===== src/rtl/ram_arbiter.sv =====
// ram_arbiter
//   Shares one 16-bit byte-addressable RAM between the CPU and a DMA requester.
//   DMA normally wins. STARVE_LIMIT caps how many DMA grants in a row may pass
//   a waiting CPU; 0 gives DMA absolute priority. Each grant runs a single RAM
//   cycle (IDLE -> ACCESS -> ACK) and completes with a 4-phase req/ack handshake.
//
// Ports
//   clk, rst            rising-edge clock, asynchronous active-high reset
//   cpu_req/addr/wdata/we/byte   CPU request and operands
//   cpu_ack, cpu_rdata  CPU handshake acknowledge and read data
//   dma_*               same set for the DMA requester
//   ram_a, ram_di       RAM byte address / write data
//   ram_do              RAM read data (combinational from ram_a)
//   ram_ce_n, ram_we_n  RAM chip enable / write enable, active low
//   ram_byte_op         RAM byte-op select
//   grant               owner of current/last transaction (0 = CPU, 1 = DMA)
//   busy                arbiter is not idle
module ram_arbiter #(
    parameter int STARVE_LIMIT = 4
) (
    input  logic        clk,
    input  logic        rst,
    input  logic        cpu_req,
    input  logic [15:0] cpu_addr,
    input  logic [15:0] cpu_wdata,
    input  logic        cpu_we,
    input  logic        cpu_byte,
    output logic        cpu_ack,
    output logic [15:0] cpu_rdata,
    input  logic        dma_req,
    input  logic [15:0] dma_addr,
    input  logic [15:0] dma_wdata,
    input  logic        dma_we,
    input  logic        dma_byte,
    output logic        dma_ack,
    output logic [15:0] dma_rdata,
    output logic [15:0] ram_a,
    output logic [15:0] ram_di,
    input  logic [15:0] ram_do,
    output logic        ram_ce_n,
    output logic        ram_we_n,
    output logic        ram_byte_op,
    output logic        grant,
    output logic        busy
);

    localparam int CW = (STARVE_LIMIT < 1) ? 1 : $clog2(STARVE_LIMIT + 1);
    localparam logic [CW-1:0] LIMIT = CW'(STARVE_LIMIT);

    typedef enum logic [1:0] {
        IDLE,
        ACCESS,
        ACK
    } state_t;

    state_t        state;
    logic [CW-1:0] starve_cnt;

    logic cpu_starved;
    logic dma_wins;
    logic winner_req;

    // A waiting CPU overrides DMA only once DMA has used up its run of grants.
    // grant already names the owner by the time we reach ACK.
    always_comb begin
        cpu_starved = cpu_req && (starve_cnt == LIMIT) && (STARVE_LIMIT != 0);
        dma_wins    = dma_req && !cpu_starved;
        winner_req  = grant ? dma_req : cpu_req;
    end

    always_ff @(posedge clk or posedge rst) begin
        if (rst) begin
            state       <= IDLE;
            starve_cnt  <= '0;
            ram_a       <= '0;
            ram_di      <= '0;
            ram_byte_op <= 1'b0;
            ram_ce_n    <= 1'b1;
            ram_we_n    <= 1'b1;
            grant       <= 1'b0;
            busy        <= 1'b0;
            cpu_ack     <= 1'b0;
            dma_ack     <= 1'b0;
            cpu_rdata   <= '0;
            dma_rdata   <= '0;
        end else begin
            case (state)
                IDLE: begin
                    if (dma_wins) begin
                        ram_a       <= dma_addr;
                        ram_di      <= dma_wdata;
                        ram_byte_op <= dma_byte;
                        ram_we_n    <= ~dma_we;
                        ram_ce_n    <= 1'b0;
                        grant       <= 1'b1;
                        busy        <= 1'b1;
                        state       <= ACCESS;
                        // Only grants that overtake a waiting CPU count toward starvation.
                        if (!cpu_req) begin
                            starve_cnt <= '0;
                        end else if (starve_cnt != LIMIT) begin
                            starve_cnt <= starve_cnt + CW'(1);
                        end
                    end else if (cpu_req) begin
                        ram_a       <= cpu_addr;
                        ram_di      <= cpu_wdata;
                        ram_byte_op <= cpu_byte;
                        ram_we_n    <= ~cpu_we;
                        ram_ce_n    <= 1'b0;
                        grant       <= 1'b0;
                        busy        <= 1'b1;
                        state       <= ACCESS;
                        starve_cnt  <= '0;
                    end else begin
                        starve_cnt <= '0;
                    end
                end

                // The RAM writes on this closing edge; reads capture ram_do here.
                // ram_we_n still holds the transaction direction at this point.
                ACCESS: begin
                    ram_ce_n <= 1'b1;
                    ram_we_n <= 1'b1;
                    state    <= ACK;
                    if (grant) begin
                        dma_ack <= 1'b1;
                        if (ram_we_n) begin
                            dma_rdata <= ram_do;
                        end
                    end else begin
                        cpu_ack <= 1'b1;
                        if (ram_we_n) begin
                            cpu_rdata <= ram_do;
                        end
                    end
                end

                ACK: begin
                    if (!winner_req) begin
                        cpu_ack <= 1'b0;
                        dma_ack <= 1'b0;
                        busy    <= 1'b0;
                        state   <= IDLE;
                    end
                end

                default: begin
                    state <= IDLE;
                end
            endcase
        end
    end

endmodule


===== config.mk =====
export PLATFORM = asap7
export DESIGN_NAME = ram_arbiter
export DESIGN_NICKNAME = d
export VERILOG_FILES = /design/src/rtl/ram_arbiter.sv
export SDC_FILE = /design/constraint.sdc
export NUM_CORES = 1
export LEC_CHECK = 0
export ABC_AREA = 1
export BUFFER_PORTS_ARGS = -buffer_cell BUFx2_ASAP7_75t_R
export CAP_MARGIN = 20
export CORE_MARGIN = 2
export CORE_UTILIZATION = 47
export CORNER = TC
export DETAILED_ROUTE_END_ITERATION = 7
export HOLD_SLACK_MARGIN = 5.0
export PLACE_DENSITY = 0.82
export RECOVER_POWER = 100
export SLEW_MARGIN = 20
export SYNTH_ARGS = -nofsm -noshare
export SYNTH_HDL_FRONTEND = slang
export SYNTH_SLANG_ARGS = --single-unit

===== constraint.sdc =====
# times in ps, capacitances in fF
create_clock -name clk -period 310 [get_ports clk]
set_input_delay 31 -clock clk [delete_from_list [all_inputs] [get_ports clk]]
set_output_delay 31 -clock clk [all_outputs]
set_load 10 [all_outputs]

==> results.md, run 1 <==
* Total GRT Usage at 8.33%
* Chip Height at 15.2 microns
* Worst slack at placement at 50.6 ps
* Post-Syn Area at 58.8 sq um
* Max VDD drop at 16.4 mV
* First-pass GRT wire length at 2490 microns
* Antenna viol nets, final at 0
* Simple-Gate Fraction of Synth Area at 18.7%
* Mapped Cells at 417
* Clk root buf: BUFx4
* Fraction of layout cells with a size suffix above 1 at 45.9%
* Pwr dens at 25100 nW/um^2
* Status: finished clean
* Final net count at 873
* Seq pwr share at 28.0%
* PortBufs at 158
* Hold Path Depth at 4
* Tmin final at 284 ps
* Setup crit end kind: flop
* Slew headroom at 46.4%
* Worst Tran Pin Value at 172 ps
* H-Tree Depth at 3
* Syn. warnings at 1
* Clk pwr share at 10.4%
* # DRC at 0
* RePlAce Congestion at 0.563
* Clock Latency Late Sink at 63 ps
* Share of the synthesized area in the top cell type at 49.0%
* Hold path start: ram_do[3]
* Dpl cells at 722
* Worst r2r src: state[1]
* Final setup violation count at 0
* Fin cells at 870
* Fmax at 3.52 GHz
* Slew Limit Fails at 0
* Sequential share of the synthesized area at 49.0%
* Largest family of logic cells by synthesized area: compound AO/OA/AOI/OAI gates
* Yosys reg bits at 76
* Die extent in x at 15.2 microns
* Largest net degree at the start of global routing at 37
* Final core occ at 72.4%
* Placed Area at 75.4 sq um
* Initial DRC Count at 94
* Reg2Reg Setup Slack at 26 ps
* Max Cap Viol at 0
* Vias per inst at 5.71
* Hold slack at 6.50 ps
* Adder-cell share of the synthesized area at 0%
* CTS buffer count at 9
* Cell area after layout at 86.9 sq um
* Hold EP: dma_rdata[3]
* Vias in the first global route at 4863
* Post-synth top area cell: DFFASRHQNx1
* Synth area leaders: DFFASRHQNx1, AOI21x1, NAND2x1
* Setup TNS at 0 ps
* PnR worst setup slack at 25.9 ps
* Worst hold path type: in2reg
* Mean Syn Cell Area at 0.141 sq um
* R2R cell count at 6
* Via count at 4964
* Pre-antenna DRT Iters at 2
* WS Path Type: reg2reg
* Clk buf depth at 2
* Placeable Area at 120 sq um
* Syn-to-layout area delta at 47.9%
* TritonCTS clock tree: built
* Sw Share at 51.0%
* Xor/xnor share of the synthesized area at 0.273%
* LEAKAGE at 59.1 nW
* Netlist cell types at 16
* Fin. Hold Viols at 0
* Gate power share at 61.5%
* Clock skew at 5.10 ps
* WL/cell at 1.80 microns
* DIE AREA at 231 sq um
* Final WL at 1570 microns
* RSZ-0062 raised after global routing: false
* Final HPWL DP at 1150 microns
* Psw at 1.11 mW
* Internal power at 1.07 mW
* Max FO, Critical Path at 23
* Crit share post-route at 91.6%
* Critical Path AT at 329 ps
* CTS clk-pin slew, worst paths at 25 ps
* Std-Cell Rows at 40
* # clock sinks at 76
* Area fraction in compound gates after synthesis at 22.4%
* Diodes inserted at 0
* Critical Path RT at 355 ps
* # IOs at 159
* Initial core utilization at 48.9%
* Power after layout at 2.18 mW
* Total congestion overflow at 0
* Nature of the critical path startpoint: flop
* Worst r2r dst: ram_a[0]
[power by group through the flow]
stage,Sequential (mW),Clock [mW],Combinational [mW]
after floorplan,0.601,0,1.01
after global placement,0.615,0,1.23
after detailed placement,0.620,0,1.24
after CTS,0.611,0.230,1.34
after global routing,0.621,0.238,1.39
final,0.611,0.228,1.34
[layer usage]
metal	wire (microns)	part of all wire, %	GRT usage, %	up-vias
M6	0	0	0	0
M3	716	46	15.9	370
M4	220	14	5.08	89
M2	513	33	16.3	2581
M7	0	0	0	-
M1	-	-	-	1924
M5	115	7.3	3.77	0
[cells in the mapped netlist]
cell type    number
AOI21x1          71
BUFx2            11
INVx1            82
AND2x2           37
DFFASRHQNx1      76
BUFx3             3
XOR2x2            1
TIEHIx1           1
NAND2x1          71
OAI21x1          39
AO21x1            4
BUFx6f            6
AND2x4            1
INVx2             1
NOR2x1            8
NAND2x2           5
[worst max-delay path, cell delays in order (launching register included)]
cell and delay (ps):
DFFASRHQNx1 77, AND2x2 46, NAND2x2 43, BUFx6f 41
AOI21x1 18, AOI21x1 15, BUFx2 19
[what timing repair did]
action                                 in CTS  in global routing
endpoints found under the hold margin      83                 13
setup buffers                               0                  0
hold buffers                              121                 11
resized for setup                           0                  0
[cells by family (layout without fill, tap and decap cells)]
group,count (synthesis),count (layout)
AND/OR/NAND/NOR,122,122
buffers and inverters,103,401
flip-flops,76,76
AO/OA/AOI/OAI,114,114
other,1,76
XOR/XNOR,1,1
[worst max-delay path by stage]
stage | start | endpoint | slack [ps] | cells past startpoint
finish | state[1] | ram_a[0] | 26 | 6
global route | state[1] | cpu_rdata[9] | 13 | 7
CTS | state[1] | ram_a[1] | 33 | 6
detailed placement | state[1] | ram_a[15] | 51 | 5
global placement | state[1] | grant | 54 | 5
floorplan | grant | dma_rdata[0] | 43 | 5
[layout make-up]
class | count | area [sq um]
fillers | 530 | 33.2
flip-flops and latches | 76 | 28.8
multi-input cells | 237 | 24.4
repair buffers | 302 | 22.3
inverters | 83 | 3.65
tie cells | 76 | 3.32
well taps | 80 | 2.33
clock buffers | 15 | 2.08
clock inverters | 1 | 0.0729
[sequential cells by signal, summed over array words and instances (netlist names), 2 cells and up]
signal and flops:
starve_cnt 3, ram_di 16, ram_a 16, state 2, cpu_rdata 16, dma_rdata 16
[cells in the final DEF, fill, tap and decap left out]
cell,count
INVx3,1
INVx1,82
DFFASRHQNx1,76
BUFx2,294
OAI21x1,39
INVx2,1
XOR2x2,1
BUFx10,4
BUFx3,5
AO21x1,4
BUFx8,2
TIEHIx1,76
NOR2x1,8
NAND2x2,5
AND2x4,1
BUFx4,9
BUFx6f,3
AOI21x1,71
NAND2x1,71
AND2x2,37
(Power assumes the default switching activity.)
==> run 2, diff against run 1 <==
==> constraint.sdc (replaced) <==
# times in ps, capacitances in fF
create_clock -name clk -period 310 [get_ports clk]
set_input_delay 62 -clock clk [delete_from_list [all_inputs] [get_ports clk]]
set_output_delay 62 -clock clk [all_outputs]
set_load 10 [all_outputs]
==> run 2 against run 1 <==
Net effect: flip-flop and latch count is the same; non-clock buffer count shrank 130; critical path depth decreased by 1; largest power group unchanged.
==> results.md, run 2 (same netlist as run 1, synthesis figures left out) <==
* Crit share post-route at 89.8%
* Critical path, cell by cell: AND2x2 -> NAND2x2 -> BUFx2 -> AOI21x1 -> AOI21x1
* Vias in the first global route at 4245
* PortBufs at 158
* Final WL at 1390 microns
* Power after layout at 2.02 mW
* DIE AREA at 231 sq um
* Slowest CP cell: DFFASRHQNx1
* Worst Tran Pin Value at 169 ps
* Clock Latency Late Sink at 63 ps
* Commonest non-fill, non-tap cell in the layout: BUFx2
* Fillers at 662
* Tmin final at 278 ps
* Fraction of layout cells with a size suffix above 1 at 35.2%
* Diodes inserted at 0
* Final HPWL DP at 1180 microns
* Cts hold-fix bufs at 0
* Post-CTS sizing at 0
* WS Path Type: reg2reg
* Fin cells at 740
* RePlAce Congestion at 0.558
* Pre-antenna DRT Iters at 4
* RSZ-0062 raised after global routing: false
* Fmax at 3.59 GHz
* WL/cell at 1.87 microns
* Final setup violation count at 0
* LEAKAGE at 49.7 nW
* Worst hold path type: in2reg
* Setup TNS at 0 ps
* Clock skew at 4.80 ps
* Initial DRC Count at 38
* CTS clk-pin slew, worst paths at 24 ps
* Buffers and inverters on the worst path at 1
* Total congestion overflow at 0
* Commonest non-fill, non-tap cells in the layout: BUFx2, INVx1, DFFASRHQNx1, TIEHIx1
* Slew Limit Fails at 0
* Clk buf depth at 2
* Total GRT Usage at 7.48%
* Die extent in x at 15.2 microns
* Final net count at 743
* Max VDD drop at 15.1 mV
* Vias per inst at 5.79
* Storage cell area at 28.8 sq um
* TritonCTS clock tree: built
* Clk root buf: BUFx4
* Max Cap Viol at 0
* # IOs at 159
* Worst path max stage delay at 77 ps
* CTS buffer count at 9
* Chip Height at 15.2 microns
* First-pass GRT wire length at 2190 microns
* Setup crit end kind: flop
* Final core occ at 64.2%
* Slew headroom at 47.3%
* H-Tree Depth at 3
* Critical Path AT at 324 ps
* Via count at 4281
* Postcts setup bufs at 0
* Largest net degree at the start of global routing at 38
* Pwr dens at 26200 nW/um^2
* # clock sinks at 76
* Status: finished clean
* Antenna viol nets, final at 0
* Initial core utilization at 48.9%
* Multi-input gate area at 24.4 sq um
* Max FO, Critical Path at 14
* Nature of the critical path startpoint: flop
* CP delay by family, top: simple AND/OR/NAND/NOR gates
* Placeable Area at 120 sq um
* CP most frequent cell: AOI21x1
* Std-Cell Rows at 40
* Fin. Hold Viols at 0
* Dpl cells at 724
* # DRC at 0
* Syn-to-layout area delta at 31.1%
* Critical Path RT at 355 ps
==> run 2: through the flow <==
step	cell area (sq um)	hold WS, ps	setup WS [ps]
6_report	77.1	18.2	31.6
5_1_grt	77.1	14.6	17.9
4_1_cts	77.3	12.5	37.1
3_5_place_dp	75.6	56.7	41.9
3_3_place_gp	75.6	56.4	48.9
2_1_floorplan	62.1	54.8	42.6
==> run 2: where the power goes <==
group	total [mW]	switching (mW)	internal, mW
sequential	0.607	0.102	0.505
combinational	1.23	0.874	0.355
clock	0.186	0.0990	0.0867
==> run 2: tightest hold or removal path, cell delays in order <==
cell and delay [ps]:
BUFx2 16, AOI21x1 11, AOI21x1 9
==> run 2: path summary, 6_finish.rpt <==
| path | from | end | slack [ps] | cells after the start |
|---|---|---|---|---|
| max | state[1] | ram_a[8] | 32 | 5 |
| min | cpu_wdata[8] | ram_di[8] | 18 | 3 |
| max in group asynchronous | rst | ram_di[4] | 136 | 3 |
| max reg2reg | state[1] | ram_a[8] | 32 | 5 |
| min in group asynchronous | rst | cpu_rdata[8] | 30 | 2 |
| min reg2reg | dma_rdata[13] | dma_rdata[13] | 56 | 1 |
==> run 2: per-layer routing <==
metal | vias up | routed length (microns) | global-route usage, % | share of wire [%]
M6 | 0 | 0 | 0 | 0
M7 | - | 0 | 0 | 0
M4 | 84 | 230 | 6.07 | 17
M2 | 2233 | 441 | 13.9 | 32
M1 | 1664 | - | - | -
M3 | 298 | 609 | 13.5 | 44
M5 | 2 | 105 | 3.79 | 7.6
==> run 2: final cells by class <==
class,count,share of cell area [%]
Tap cell,80,3.03
Clock inverter,3,0.303
Inverter,83,4.71
Clock buffer,13,1.87
Tie cell,76,4.31
Multi-Input combinational cell,237,31.6
Sequential cell,76,37.4
Timing Repair Buffer,172,16.8
==> run 3, diff against run 2 <==
- ABC_AREA: 1 -> unset
- CORE_UTILIZATION: 47 -> 46
- PLACE_DENSITY: 0.82 -> 0.81
- clock period: 310 -> 230 ps (I/O delays scaled with it)
==> run 3 against run 2 <==
Net effect: the run now ends with setup timing unresolved; sequential share of layout area is 1.7 points lower; non-clock buffer count is 58 higher; register-to-register slack worse by 43 ps; worst setup slack worse by 43 ps; power is 49% higher; clock power is 33% higher; hold slack worse by 5.7 ps; maximum frequency is 15% higher; critical endpoint is now dma_rdata[10]; first-iteration DRC count grew to 4.2 times the previous value.
==> results.md, run 3 <==
* Status: complete, but fails checks
* Failing checks: setup timing
* Clock Latency Late Sink at 63 ps
* CTS buffer count at 9
* Final setup violation count at 66
* Critical Path RT at 276 ps
* CP startpoint: grant
* Max VDD drop at 21.0 mV
* Worst hold path type: in2reg
* Total congestion overflow at 0
* Psw at 1.44 mW
* # DRC at 0
* Power after layout at 3.01 mW
* Synth Flop Type: DFFASRHQNx1
* Fin. Hold Viols at 0
* Slew Limit Fails at 0
* Pre-antenna DRT Iters at 3
* Setup TNS at -376 ps
* Multi-input gate area at 20.7 sq um
* DIE AREA at 224 sq um
* Clock skew at 4.28 ps
* Most frequent cell after synthesis: INVx1
* TritonCTS clock tree: built
* Initial DRC Count at 161
* Worst r2r dst: dma_rdata[10]
* Dpl cells at 702
* # clock sinks at 76
* Seq pwr share at 26.1%
* Critical Path AT at 288 ps
* Mean Syn Cell Area at 0.143 sq um
* Worst Tran Pin Value at 127 ps
* Final net count at 766
* Fillers at 565
* Pwr dens at 37200 nW/um^2
* Commonest non-fill, non-tap cell in the layout: BUFx2
* PortBufs at 158
* LEAKAGE at 60.3 nW
* Largest net degree at the start of global routing at 44
* WL/cell at 2.05 microns
* Via count at 4801
* Synth cell count leaders: INVx1, DFFASRHQNx1, OR3x1
* Hold Path Depth at 3
* Setup crit end kind: flop
* Hold slack at 12.5 ps
* Clk pwr share at 8.2%
* Yosys reg bits at 76
* Placeable Area at 118 sq um
* Fraction of layout cells with a size suffix above 1 at 49.5%
* R2R cell count at 6
* Tmin final at 241 ps
* RSZ-0062 raised after global routing: true
* Slew headroom at 60.4%
* Max FO, Critical Path at 16
* CTS clk-pin slew, worst paths at 25 ps
* Final HPWL DP at 1150 microns
* RePlAce Congestion at 0.541
* Internal power at 1.57 mW
* Std-Cell Rows at 40
* Post-synth top area cell: DFFASRHQNx1
* Fin cells at 763
* Storage cell area at 28.8 sq um
* Final WL at 1570 microns
* Worst slack at placement at 1.85 ps
* Nature of the critical path startpoint: flop
* Post-Syn Area at 55.3 sq um
* Async SR Flop Fraction at 100%
* Commonest non-fill, non-tap cells in the layout: BUFx2, BUFx3, INVx1, DFFASRHQNx1, TIEHIx1
* First-pass GRT wire length at 2290 microns
* Antenna viol nets, final at 0
* Sw Share at 47.9%
* Netlist cell types at 28
* Sequential share of the synthesized area at 52.1%
* Total GRT Usage at 7.90%
* Syn-to-layout area delta at 46.1%
* H-Tree Depth at 3
* # IOs at 159
* Fmax at 4.14 GHz
* Mapped Cells at 388
* Die extent in x at 15.0 microns
* Share of the synthesized area in the top cell type at 52.1%
* Initial core utilization at 46.9%
* Reg2Reg Setup Slack at -11 ps
* PnR worst setup slack at -11.3 ps
* Vias in the first global route at 4423
* Gate power share at 65.7%
* WS Path Type: reg2reg
* Clk buf depth at 2
* Chip Height at 15.0 microns
* Synth area leaders: DFFASRHQNx1, OR3x1, OA21x2
* Critical Path End: dma_rdata[10]
* Diodes inserted at 0
* Syn. warnings at 1
* Crit share post-route at 105%
* Worst r2r src: grant
* Clk root buf: BUFx4
* Vias per inst at 6.29
* Max Cap Viol at 0
==> run 3: cell types whose count changed in the layout (fill, tap and decap cells not counted), sizes merged, moves of 36 or more <==
| cell | before | now |
|---|---|---|
| NAND2 | 76 | 38 |
| OA21 | 0 | 38 |
| BUF | 185 | 241 |
| AOI21 | 71 | 0 |
| OR3 | 0 | 66 |
| OAI21 | 39 | 3 |
==> run 3: cell type report <==
type	instances	share of cell area (%)
Clock inverter	5	0.523
Sequential cell	76	35.7
Multi-Input combinational cell	204	25.7
Inverter	81	4.55
Tie cell	76	4.11
Tap cell	80	2.89
Timing Repair Buffer	230	25.1
Clock buffer	11	1.48
==> run 3: kinds of logic (layout without fill, tap and decap cells) <==
family,Yosys count,in the layout,synth area share [%]
other,1,76,0.0791
buffers and inverters,107,327,11.3
AO/OA/AOI/OAI,88,88,17.5
flip-flops,76,76,52.1
AND/OR/NAND/NOR,116,116,19.0
==> run 3: repair_timing <==
item | CTS | global route
endpoints found under the hold margin | 43 | 0
hold buffers | 17 | 0
gates resized for setup | 40 | 67
setup buffers | 4 | 19
gates cloned | 3 | 3
endpoints found under the setup margin | 59 | 126
pin swaps | 14 | 28
==> run 3: routing by layer <==
metal / vias to the layer above / part of all wire (%) / routed length (microns) / GRT usage [%]
M6: 0 / 0 / 0 / 0
M3: 405 / 47 / 735 / 14.9
M5: 0 / 9.7 / 152 / 5.28
M2: 2506 / 32 / 504 / 15.6
M4: 120 / 11 / 172 / 3.27
M7: - / 0 / 0 / 0
M1: 1770 / - / - / -
==> run 3: worst min-delay path by stage <==
| stage | startpoint | to |
|---|---|---|
| after floorplan | ram_do[0] | cpu_rdata[0] |
| after global placement | cpu_ack | cpu_ack |
| after CTS | rst | dma_rdata[15] |
| after detailed placement | cpu_ack | cpu_ack |
| final | dma_we | ram_we_n |
| after global routing | dma_we | ram_we_n |
==> run 3: worst max-delay path, stage by stage, from the launching register on <==
cell and delay (ps):
DFFASRHQNx1 64, BUFx6f 25, BUFx3 19, OR4x1 42
BUFx6f 29, NAND2x1 17, OA21x2 23
==> run 3: power groups by stage <==
| stage | Sequential, mW | Combinational, mW | Clock, mW |
|---|---|---|---|
| detailed placement | 0.803 | 1.73 | 0 |
| floorplan | 0.792 | 1.41 | 0 |
| global placement | 0.798 | 1.72 | 0 |
| CTS | 0.789 | 1.80 | 0.250 |
| global route | 0.797 | 2.04 | 0.263 |
| finish | 0.785 | 1.97 | 0.247 |
==> run 3: stage by stage <==
step	util [%]	instance area (sq um)
floorplan	-	58.9
global placement	61.8	72.9
detailed placement	61.8	72.9
CTS	65.5	77.1
global route	68.6	80.8
finish	68.6	80.8
